<file path="src/rtl/bus_responder_if.sv">
// ---------------------------------------------------------------------------
// bus_responder_if
// Single-beat IDLE/BBUSY/BWAIT/BFRER bus between one initiator and one
// responder.
//   req    initiator -> responder  request level, held until ack
//   we     initiator -> responder  1 = write, 0 = read
//   addr   initiator -> responder  register address (AW bits)
//   wdata  initiator -> responder  write data (DW bits)
//   ack    responder -> initiator  one-cycle completion strobe
//   err    responder -> initiator  error flag, only valid with ack
//   rdata  responder -> initiator  read data, valid with ack and err=0
//   busy   responder -> initiator  transaction in progress
//   state  responder -> initiator  one-hot responder state for debug
// ---------------------------------------------------------------------------
interface bus_responder_if #(
    parameter int DW = 8,
    parameter int AW = 4
);
    logic          req;
    logic          we;
    logic [AW-1:0] addr;
    logic [DW-1:0] wdata;
    logic          ack;
    logic          err;
    logic [DW-1:0] rdata;
    logic          busy;
    logic [3:0]    state;

    modport master (
        output req, we, addr, wdata,
        input  ack, err, rdata, busy, state
    );

    modport slave (
        input  req, we, addr, wdata,
        output ack, err, rdata, busy, state
    );
endinterface

</file>
<file path="src/rtl/bus_responder.sv">
// ---------------------------------------------------------------------------
// bus_responder
// Single-beat bus target in front of a DEPTH x DW register file. Good
// accesses complete after WAIT_CYC wait states; addresses >= DEPTH complete
// one cycle after the request with an error response.
//   clk    system clock, rising edge
//   rst_n  asynchronous active-low reset (clears state, counter, memory)
//   bus    slave side of bus_responder_if
//
// state  | meaning
// -------+--------------------------------------------------------------
// IDLE   | 0001  waiting for req; latches command when req=1
// BWAIT  | 0100  counting wait states on the latched command
// BBUSY  | 0010  good completion: ack=1, err=0; write lands on exit
// BFRER  | 1000  error completion: ack=1, err=1, rdata cleared
// ---------------------------------------------------------------------------
module bus_responder #(
    parameter int DW       = 8,
    parameter int AW       = 4,
    parameter int DEPTH    = 16,
    parameter int WAIT_CYC = 2
) (
    input  logic              clk,
    input  logic              rst_n,
    bus_responder_if.slave    bus
);

    typedef enum logic [3:0] {
        S_IDLE  = 4'b0001,
        S_BBUSY = 4'b0010,
        S_BWAIT = 4'b0100,
        S_BFRER = 4'b1000
    } state_t;

    localparam logic [3:0] WAIT_LD   = (WAIT_CYC > 0) ? 4'(WAIT_CYC - 1) : 4'd0;
    // With DEPTH = 2^AW every address is implemented, so the error path is
    // tied off rather than compared against a value that does not fit in AW.
    localparam bit         HAS_ERR   = (DEPTH < (1 << AW));
    localparam logic [AW:0] DEPTH_EXT = (AW+1)'(DEPTH);

    state_t        state_q;
    state_t        state_d;
    logic [3:0]    cnt_q;
    logic          we_q;
    logic [AW-1:0] addr_q;
    logic [DW-1:0] wdata_q;
    logic [DW-1:0] rdata_q;
    logic [DW-1:0] mem [DEPTH];
    logic          addr_bad;

    assign addr_bad = HAS_ERR && ({1'b0, bus.addr} >= DEPTH_EXT);

    always_ff @(posedge clk or negedge rst_n) begin
        if (!rst_n) begin
            state_q <= S_IDLE;
        end else begin
            state_q <= state_d;
        end
    end

    always_comb begin
        state_d = S_IDLE;
        case (state_q)
            S_IDLE: begin
                if (bus.req) begin
                    if (addr_bad) begin
                        state_d = S_BFRER;
                    end else if (WAIT_CYC > 0) begin
                        state_d = S_BWAIT;
                    end else begin
                        state_d = S_BBUSY;
                    end
                end else begin
                    state_d = S_IDLE;
                end
            end
            S_BWAIT: state_d = (cnt_q == 4'd0) ? S_BBUSY : S_BWAIT;
            S_BBUSY: state_d = S_IDLE;
            S_BFRER: state_d = S_IDLE;
            default: state_d = S_IDLE;
        endcase
    end

    // Handshake outputs come straight from the state flops.
    assign bus.ack   = (state_q == S_BBUSY) || (state_q == S_BFRER);
    assign bus.err   = (state_q == S_BFRER);
    assign bus.busy  = ~state_q[0];
    assign bus.state = state_q;
    assign bus.rdata = rdata_q;

    always_ff @(posedge clk or negedge rst_n) begin
        if (!rst_n) begin
            cnt_q   <= 4'd0;
            we_q    <= 1'b0;
            addr_q  <= '0;
            wdata_q <= '0;
            rdata_q <= '0;
            for (int i = 0; i < DEPTH; i++) begin
                mem[i] <= '0;
            end
        end else begin
            case (state_q)
                S_IDLE: begin
                    if (bus.req) begin
                        we_q    <= bus.we;
                        addr_q  <= bus.addr;
                        wdata_q <= bus.wdata;
                        cnt_q   <= WAIT_LD;
                        if (addr_bad) begin
                            rdata_q <= '0;
                        end else if ((WAIT_CYC == 0) && !bus.we) begin
                            // Zero wait states: BBUSY is entered directly,
                            // so the read uses the live address.
                            rdata_q <= mem[bus.addr];
                        end
                    end
                end
                S_BWAIT: begin
                    if (cnt_q != 4'd0) begin
                        cnt_q <= cnt_q - 4'd1;
                    end else if (!we_q) begin
                        rdata_q <= mem[addr_q];
                    end
                end
                S_BBUSY: begin
                    if (we_q) begin
                        mem[addr_q] <= wdata_q;
                    end
                end
                default: ;
            endcase
        end
    end

endmodule

</file>
<file path="src/flat_wrapper.sv">
// flat-port wrapper written by rule: the top's interface ports become plain ports
module bus_responder_flat 
#(
    parameter int DW       = 8,
    parameter int AW       = 4,
    parameter int DEPTH    = 16,
    parameter int WAIT_CYC = 2
)
  (clk, rst_n, bus_req, bus_we, bus_addr, bus_wdata, bus_ack, bus_err, bus_rdata, bus_busy, bus_state);
  bus_responder_if #(.DW(DW), .AW(AW)) bus_i ();
  input  logic clk;
  input  logic rst_n;
  input wire logic [$bits(bus_i.req)-1:0] bus_req;
  input wire logic [$bits(bus_i.we)-1:0] bus_we;
  input wire logic [$bits(bus_i.addr)-1:0] bus_addr;
  input wire logic [$bits(bus_i.wdata)-1:0] bus_wdata;
  output wire logic [$bits(bus_i.ack)-1:0] bus_ack;
  output wire logic [$bits(bus_i.err)-1:0] bus_err;
  output wire logic [$bits(bus_i.rdata)-1:0] bus_rdata;
  output wire logic [$bits(bus_i.busy)-1:0] bus_busy;
  output wire logic [$bits(bus_i.state)-1:0] bus_state;
  assign bus_i.req = bus_req;
  assign bus_i.we = bus_we;
  assign bus_i.addr = bus_addr;
  assign bus_i.wdata = bus_wdata;
  assign bus_ack = bus_i.ack;
  assign bus_err = bus_i.err;
  assign bus_rdata = bus_i.rdata;
  assign bus_busy = bus_i.busy;
  assign bus_state = bus_i.state;
  bus_responder #(.DW(DW), .AW(AW), .DEPTH(DEPTH), .WAIT_CYC(WAIT_CYC)) u_core (.clk(clk), .rst_n(rst_n), .bus(bus_i));
endmodule
</file>
<file path="config.mk">
export PLATFORM = asap7
export DESIGN_NAME = bus_responder_flat
export DESIGN_NICKNAME = d
export VERILOG_FILES = /design/src/rtl/bus_responder_if.sv /design/src/rtl/bus_responder.sv /design/src/flat_wrapper.sv
export SDC_FILE = /design/constraint.sdc
export NUM_CORES = 1
export LEC_CHECK = 0
export ABC_CLOCK_PERIOD_IN_PS = 392
export BUFFER_PORTS_ARGS = -buffer_cell BUFx3_ASAP7_75t_R
export CAP_MARGIN = 20
export CORE_MARGIN = 1
export CORE_UTILIZATION = 60
export CORNER = TC
export CTS_CLUSTER_SIZE = 25
export DETAILED_ROUTE_END_ITERATION = 10
export HOLD_SLACK_MARGIN = 2.0
export PLACE_DENSITY = 0.8
export SYNTH_ARGS = -nofsm -noshare
export SYNTH_HDL_FRONTEND = slang
export SYNTH_SLANG_ARGS = --single-unit
</file>
<file path="constraint.sdc">
# times in ps, capacitances in fF
create_clock -name clk -period 392 [get_ports clk]
set_clock_uncertainty 10 [all_clocks]
set_input_delay 39.2 -clock clk [delete_from_list [all_inputs] [get_ports clk]]
set_output_delay 39.2 -clock clk [all_outputs]
set_load 2 [all_outputs]
</file>
==> flow_summary.toml, run 1 <==
[timing]
fmax_mhz = 2916
setup_viol = 0
drv_slew = 0
tightest_slew_ps = 265.2
finalHoldViolCount = 0
tns_ps = 0
fin_hold_ws_ps = 10.44
fin_crit_ps = 343.0
fin_crit_sh_pct = 87.50
rsz0062_at_grt = "false"
max_slew_margin_pct = 17.13

[global_routing]
grt_max_degree = 98
grt_pass1_vias = 7364
overflow = 0
grt_pass1_wl_um = 3850
grt_util_all_layers_pct = 11.64

[critical_path]
critical_path_class = "flip-flop to flip-flop"
cp_data_required_time_ps = 459
rr_worst_depth = 5
path_depth = 5
r2r_setup_slack_ps = 49
critical_path.endpoint_type = "flip-flop"
slowest_delay_ps = 73
crit_path_start_kind = "flip-flop"
path_max_fanout = 97
path_cells = "BUFx6f -> NAND2x1 -> OA211x2 -> OR5x1 -> OA211x2"
cp-startpoint = "u_core.addr_q[1]$_DFFE_PN0P_"
cpLargestDelayFamily = "compound AO/OA/AOI/OAI gates"
crit_end = "u_core.bus.rdata[1]$_DFFE_PN0P_"
cp_slowest_cell = "DFFASRHQNx1"
cpMostUsedCell = "OA211x2"
cp_data_arrival_time_ps = 410
reg2reg_to = "u_core.bus.rdata[1]$_DFFE_PN0P_"
path_buf_inv = 1
rr_startpoint = "u_core.addr_q[1]$_DFFE_PN0P_"

[cts]
cts_setup_buffers = 0
cts_buffers = 17
clk_latency_ps = 87
h-tree-depth = 4
cts.path.max_buffers = 2
cts_hold_buf = 44
clk_pin_slew_worst_paths_ps = 17
cts-resized-gates = 0
cts-root-buf = "BUFx4"
cts_tree = "built"
clock-sinks = 156

[job]
drv_cap = 0

[finish]
fin_nets = 1014
layout-drive-gt1-share_pct = 33.33
syn2layout_area_growth_pct = 15.53
antenna_cells = 0
register_area_um2 = 59.14
multi_input_area_um2 = 50.65
fillers = 1005

[synthesis]
ys_warn_count = 1
avgSynthCellArea_um2 = 0.1482
synth_area_leaders = "DFFASRHQNx1, NAND2x1, AOI21x1, OA211x2, AND2x2"
synth_area_um2 = 117.1
synth_area_leader_cell = "DFFASRHQNx1"
ys_types = 27
synth_top_cell_area_share_pct = 50.50
ys_ff_latch = 156
synth_cells = 790
synth.yosys.seq_area_share_pct = 50.50

[drt]
wl_m3_um = 1270
wl_per_cell_um = 2.168
routed_via_density = 7.268
routedLengthm2_um = 845
drt_iter0_markers = 163
routed-wl-m4_um = 263
vias = 8089
wl_um = 2413
firstDrtPassIters = 4
route.detailed.drc = 0
postRouteAntennaNets = 0

[floorplanning]
io_pins = 31
dieArea_um2 = 255.0
start_util_pct = 61.04
coreArea_um2 = 191.8
die_w_um = 15.97
die_h_um = 15.97
num_rows = 51

[power]
p_leak_nw = 103.9
p_per_area_nw_per_um2 = 10760
peakVddDrop_mv = 6.185
power_mw = 1.456

[worst_hold_path]
min_path_type = "input port to asynchronous set/reset pin"

[place]
io_buffer_count = 28
gp_congestion = 0.5969
hpwl_um = 1620

[status]
outcome = "completed"
==> worst reg2reg max path, stage delays in order (launching register included) <==
cell,delay (ps)
DFFASRHQNx1,73
BUFx6f,59
NAND2x1,67
OA211x2,43
OR5x1,47
OA211x2,36
==> how the worst min path moves through the flow <==
stage,cells past startpoint,startpoint,slack [ps],endpoint
5_1_grt,5,rst_n,9,u_core.bus.state[0]$_DFF_PN1_
3_5_place_dp,1,u_core.mem[60]$_DFFE_PN0P_,49,u_core.mem[60]$_DFFE_PN0P_
3_3_place_gp,1,u_core.mem[41]$_DFFE_PN0P_,48,u_core.mem[41]$_DFFE_PN0P_
2_1_floorplan,0,rst_n,3,u_core.bus.state[0]$_DFF_PN1_
6_report,5,rst_n,10,u_core.bus.state[0]$_DFF_PN1_
4_1_cts,5,rst_n,12,u_core.bus.state[0]$_DFF_PN1_
==> sequential cells by signal, indices dropped and copies added, names as in the netlist <==
name,count
u_core.we_q,1
u_core.wdata_q,8
u_core.bus.state,3
u_core.bus.rdata,8
u_core.cnt_q,4
u_core.addr_q,4
u_core.mem,128
==> where the power goes <==
part	switching (mW)	internal [mW]
Combinational	0.281	0.237
Sequential	0.127	0.376
Clock	0.195	0.239
Total	0.603	0.853
==> kinds of logic (layout without fill, tap and decap cells) <==
logic type	after synthesis	count (layout)	share of synthesized area, %
AND/OR/NAND/NOR	283	283	21.94
AO/OA/AOI/OAI	222	222	21.32
flip-flops	156	156	50.50
buffers and inverters	127	192	6.164
other	2	158	0.07471
==> metal layers <==
layer  track usage (%)  up-vias
M1                   -     2896
M5               1.852        4
M2               27.56     4542
M7                   0        -
M6                   0        0
M4               2.677       49
M3               24.73      598
==> cell usage after synthesis <==
master / n
OA33x2: 8
INVx1: 75
NAND2x2: 2
OR3x1: 1
INVx2: 1
AND3x1: 18
AO22x1: 1
AO33x2: 4
OA21x2: 57
NAND2x1: 146
TIEHIx1: 1
BUFx2: 43
AOI21x1: 72
OA211x2: 64
NOR2x1: 17
OR5x1: 9
BUFx3: 6
AND4x1: 4
AND5x1: 1
AND5x2: 2
AND2x2: 82
TIELOx1: 1
DFFASRHQNx1: 156
BUFx6f: 1
INVx3: 1
NOR2x2: 1
AO21x1: 16
==> layout by cell type (no fill, tap or decap), types with 3 or more instances in the layout <==
master       count
DFFASRHQNx1    156
TIEHIx1        156
NAND2x1        146
AND2x2          82
INVx1           75
AOI21x1         72
OA211x2         64
OA21x2          57
BUFx2           44
BUFx3           33
AND3x1          18
BUFx10          18
NOR2x1          17
AO21x1          16
OR5x1            9
OA33x2           8
BUFx6f           5
AND4x1           4
INVx3            4
AO33x2           4
BUFx8            3
INVx5            3
INVx6            3
==> layout make-up <==
cell class	instances	area share, %
tap	102	2.199
sequential	156	43.72
timing repair buffer	83	5.120
multi-input combinational	505	37.44
clock inverter	10	0.7114
clock buffer	22	3.180
tie	158	5.109
inverter	77	2.522
==> per-stage QoR <==
stage          utilization (%)  area (um2)  worst slack (ps)  std cells
6_report                 70.51       135.3             49.01       1113
4_1_cts                  70.51       135.3             59.97       1113
2_1_floorplan                -       123.9             102.9        946
3_5_place_dp             66.10       126.8             65.49       1037
3_3_place_gp             66.10       126.8             68.03       1037
5_1_grt                  70.51       135.3             45.59       1113
No activity file was read; power rests on OpenSTA's default activity.
==> run 2, diff against run 1 <==
Settings changed: CORE_ASPECT_RATIO from default to 1.4, CORE_UTILIZATION 60 to 51, PLACE_DENSITY 0.8 to 0.7.
==> run 2 against run 1 <==
  * Final cell count increased by 2.5%
  * Worst setup slack improved by 1.0 ps
  * Non-clock buffer count decreased by 2
  * Cell area increased by 0.33%
  * Critical path type unchanged
  * Clock power decreased by 4%
  * Power decreased by 1.0%
  * Count of clock-buffer cells in the layout decreased by 1
  * Largest power group unchanged
  * First-iteration DRC count increased by 63%
  * Hold slack got worse by 10 ps
==> flow_summary.toml, run 2 (same netlist as run 1, synthesis figures left out) <==
[cts]
clk_pin_slew_worst_paths_ps = 17
cts.path.max_buffers = 2
cts_tree = "built"
cts-root-buf = "BUFx4"
h-tree-depth = 4
cts_buffers = 17
clk_latency_ps = 87
cts-resized-gates = 0
clock-sinks = 156

[timing]
drv_slew = 0
finalHoldViolCount = 0
setup_viol = 0
fin_hold_ws_ps = 0.2875
rsz0062_at_grt = "false"
fmax_mhz = 2924
tns_ps = 0
fin_crit_ps = 342.0
fin_crit_sh_pct = 87.23
max_slew_margin_pct = 28.66
tightest_slew_ps = 228.3

[finish]
final_cell_mix = "DFFASRHQNx1, TIEHIx1, NAND2x1"
fin_nets = 1012
fillers = 1268
largest-register = "u_core.mem"
antenna_cells = 0
layout-drive-gt1-share_pct = 33.20
syn2layout_area_growth_pct = 15.91
largest_reg_flops = 128

[status]
outcome = "completed"

[place]
hpwl_um = 1709
io_buffer_count = 28
gp_congestion = 0.5899

[power]
combPwrFrac_pct = 36.1
pwr-share-seq_pct = 34.9
peakVddDrop_mv = 4.728
p_int_mw = 0.8362
power_frac_clock_pct = 29.0
p_per_area_nw_per_um2 = 10620
p_leak_nw = 103.3
switchingPower_mw = 0.6047
swShare_pct = 41.96

[drt]
wl_um = 2483
wl_per_cell_um = 2.176
drt_iter0_markers = 265
routed_via_density = 6.994
postRouteAntennaNets = 0
route.detailed.drc = 0
vias = 7980
firstDrtPassIters = 3

[critical_path]
cp_slowest_cell = "DFFASRHQNx1"
cpMostUsedCell = "OA211x2"
cpLargestDelayFamily = "flip-flops"
critical_path.endpoint_type = "flip-flop"
critical_path_class = "flip-flop to flip-flop"
cp_data_arrival_time_ps = 408
cp_data_required_time_ps = 458
crit_path_start_kind = "flip-flop"
path_max_fanout = 96
path_cells = "BUFx6f -> NAND2x1 -> OA211x2 -> OR5x1 -> OA211x2"
slowest_delay_ps = 78
path_buf_inv = 1

[floorplanning]
num_rows = 66
die_h_um = 19.93
dieArea_um2 = 295.1
io_pins = 31
coreArea_um2 = 227.1
start_util_pct = 51.56
die_w_um = 14.81

[job]
drv_cap = 0

[worst_hold_path]
min_path_type = "input port to asynchronous set/reset pin"

[global_routing]
overflow = 0
grt_pass1_vias = 7237
grt_max_degree = 97
grt_pass1_wl_um = 3905
grt_util_all_layers_pct = 10.85
-- run 2: layout make-up --
cell class	count	area, um2	area share [%]
flip-flops and latches	156	59.14	43.57
multi-input cells	505	50.65	37.32
tie cells	158	6.911	5.092
repair buffers	81	6.721	4.952
clock buffers	21	4.024	2.965
well taps	132	3.849	2.836
inverters	77	3.412	2.514
clock inverters	11	1.021	0.7520
-- run 2: worst paths after layout --
| kind | startpoint | end | slack [ps] | cells past startpoint |
|---|---|---|---|---|
| max | u_core.addr_q[1]$_DFFE_PN0P_ | u_core.bus.rdata[0]$_DFFE_PN0P_ | 50 | 5 |
| min | rst_n | u_core.mem[114]$_DFFE_PN0P_ | 0.3 | 4 |
| max reg2reg | u_core.addr_q[1]$_DFFE_PN0P_ | u_core.bus.rdata[0]$_DFFE_PN0P_ | 50 | 5 |
| min reg2reg | u_core.mem[22]$_DFFE_PN0P_ | u_core.mem[22]$_DFFE_PN0P_ | 48 | 1 |
| max in group asynchronous | rst_n | u_core.bus.state[0]$_DFF_PN1_ | 269 | 4 |
| min in group clk | bus_wdata[5] | u_core.wdata_q[5]$_DFFE_PN0P_ | 13 | 5 |
-- run 2: layer usage --
layer / share of wire, % / vias to the layer above / GRT usage (%) / wire length [um]
M6: 0 / 0 / 0 / 0
M2: 36 / 4636 / 24.05 / 888
M4: 7.6 / 32 / 2.302 / 188
M3: 55 / 420 / 24.17 / 1371
M5: 1.4 / 0 / 2.057 / 34
M7: 0 / - / 0 / 0
M1: - / 2892 / - / -
-- run 2: through the flow --
stage               utilization (%)  worst slack (ps)  power (mW)  cell area, um2  instances
CTS                           59.77             57.42       1.440           135.7       1141
global route                  59.77             46.63       1.487           135.7       1141
floorplan                         -             102.9      0.8917           123.9        946
finish                        59.77             50.05       1.441           135.7       1141
detailed placement            56.20             67.31      0.9957           127.6       1067
global placement              56.20             67.20      0.9934           127.6       1067
-- run 2: tightest hold or removal path, cell delays in order --
cell    delay, ps
BUFx2          13
BUFx2          16
BUFx4          24
BUFx10         35
-- run 2: power by group through the flow --
stage               clock network [mW]  logic [mW]  registers, mW
finish                           0.418       0.521          0.503
global route                     0.435       0.544          0.508
global placement                     0       0.485          0.509
detailed placement                   0       0.486          0.510
CTS                              0.421       0.516          0.503
floorplan                            0       0.463          0.429
-- run 2: repair_timing --
item,in CTS,in global routing
endpoints found under the hold margin,44,0
hold buffers,42,0
setup buffers,0,0
setup endpoints to repair,0,0
==> run 3, diff against run 2 <==
Settings changed: RECOVER_POWER from default to 100.
==> run 3 against run 2 <==
  * The run now ends with max-slew violations unresolved
  * Core utilization shrank 0.27 points
  * Global-route usage is the same
  * Hold slack gained 13 ps
  * Sequential power is essentially flat
  * Largest cell class unchanged
  * Cell area shrank 0.45%
  * Die area is the same
  * Sequential share of layout area grew 0.20 points
  * Worst setup slack lost 6.3 ps
  * Clock power is essentially flat
  * First-iteration DRC count shrank 6.8%
  * Combinational power shrank 2%
==> flow_summary.toml, run 3 (same netlist as run 1, synthesis figures left out) <==
[finish]
layout-drive-gt1-share_pct = 33.00
largest_reg_flops = 128
final_cell_mix = "DFFASRHQNx1, TIEHIx1, NAND2x1"
largest-register = "u_core.mem"
final_cells = 1141
antenna_cells = 0
syn2layout_area_growth_pct = 15.39
fillers = 1284
fin_nets = 1012

[power]
peakVddDrop_mv = 4.723
power_mw = 1.433
p_leak_nw = 102.1
p_per_area_nw_per_um2 = 10610

[worst_hold_path]
min_path_type = "input port to flip-flop"

[cts]
h-tree-depth = 4
clk_latency_ps = 87
clk_pin_slew_worst_paths_ps = 17
cts.path.max_buffers = 2
cts-root-buf = "BUFx4"
cts_buffers = 17
clock-sinks = 156
cts_setup_buffers = 0
cts-resized-gates = 0
cts_tree = "built"

[timing]
fmax_mhz = 2871
fin_crit_sh_pct = 88.84
max_slew_margin_pct = -46.67
tns_ps = 0
drv_slew = 95
setup_viol = 0
finalHoldViolCount = 0
fin_crit_ps = 348.3
tightest_slew_ps = 469.3
rsz0062_at_grt = "false"

[floorplanning]
num_rows = 66
die_h_um = 19.93
dieArea_um2 = 295.1
start_util_pct = 51.56
die_w_um = 14.81
io_pins = 31
coreArea_um2 = 227.1

[status]
outcome = "finished, violations left"
failed_checks = "max-slew violations"

[global_routing]
grt_pass1_wl_um = 3905
grt_util_all_layers_pct = 10.85
overflow = 0
grt_pass1_vias = 7237
grt_max_degree = 97

[drt]
wl_m3_um = 1369
routedLengthm2_um = 881
postRouteAntennaNets = 0
firstDrtPassIters = 3
wl_um = 2485
route.detailed.drc = 0
wl_per_cell_um = 2.178
vias = 7991
drt_iter0_markers = 247
routed-wl-m4_um = 198
routed_via_density = 7.004

[critical_path]
crit_path_start_kind = "flip-flop"
critical_path_class = "flip-flop to flip-flop"
critical_path.endpoint_type = "flip-flop"
cp_data_required_time_ps = 447
cp_data_arrival_time_ps = 403
path_max_fanout = 16

[place]
gp_congestion = 0.5899
dp_cells = 1067
io_buffer_count = 28
hpwl_um = 1709

[job]
drv_cap = 0
run 3: final timing paths:
path	start	end	slack (ps)	cells after the start
hold / removal	bus_addr[1]	u_core.addr_q[1]$_DFFE_PN0P_	13	5
setup reg to reg	u_core.bus.state[1]$_DFF_PN0_	u_core.mem[39]$_DFFE_PN0P_	44	4
min in group asynchronous	rst_n	u_core.mem[98]$_DFFE_PN0P_	16	4
max in group asynchronous	rst_n	u_core.mem[127]$_DFFE_PN0P_	171	4
setup / recovery	u_core.bus.state[1]$_DFF_PN0_	u_core.mem[39]$_DFFE_PN0P_	44	4
hold reg to reg	u_core.mem[22]$_DFFE_PN0P_	u_core.mem[22]$_DFFE_PN0P_	48	1
run 3: worst max-delay path: stages, from the launching register on:
cell and delay (ps):
DFFASRHQNx1 71, INVx1 29, AND5x1 73, AND3x1 93, OA21x2 43
run 3: power breakdown:
group          switching [mW]  total, mW  internal, mW
Clock                   0.193      0.418         0.225
Sequential              0.126      0.502         0.377
Combinational           0.285      0.512         0.227
run 3: layout make-up:
class,count,area [um2],share of cell area (%)
repair buffers,81,6.299,4.662
clock buffers,21,4.024,2.978
flip-flops and latches,156,59.14,43.77
clock inverters,11,1.021,0.7554
multi-input cells,505,50.48,37.36
well taps,132,3.849,2.849
inverters,77,3.397,2.514
tie cells,158,6.911,5.115
run 3: timing repair:
item                       in CTS  in global routing
hold endpoints to repair       44                  0
setup endpoints to repair       0                  0
hold buffers                   42                  0
run 3: metrics by stage:
| stage | setup slack, ps | hold slack (ps) | cell area [um2] | util (%) |
|---|---|---|---|---|
| after floorplan | 102.9 | 2.532 | 123.9 | - |
| after global placement | 67.20 | 48.34 | 127.6 | 56.20 |
| after detailed placement | 67.31 | 48.83 | 127.6 | 56.20 |
| after CTS | 57.42 | 6.536 | 135.7 | 59.77 |
| after global routing | 32.13 | 8.051 | 135.1 | 59.50 |
| final | 43.75 | 13.47 | 135.1 | 59.50 |
run 3: per-layer routing:
layer / track usage, % / share of wire (%) / vias to the layer above
M1: - / - / 2892
M2: 24.05 / 35 / 4628
M3: 24.17 / 55 / 432
M4: 2.302 / 8.0 / 39
M5: 2.057 / 1.4 / 0
M6: 0 / 0 / 0
M7: 0 / 0 / -
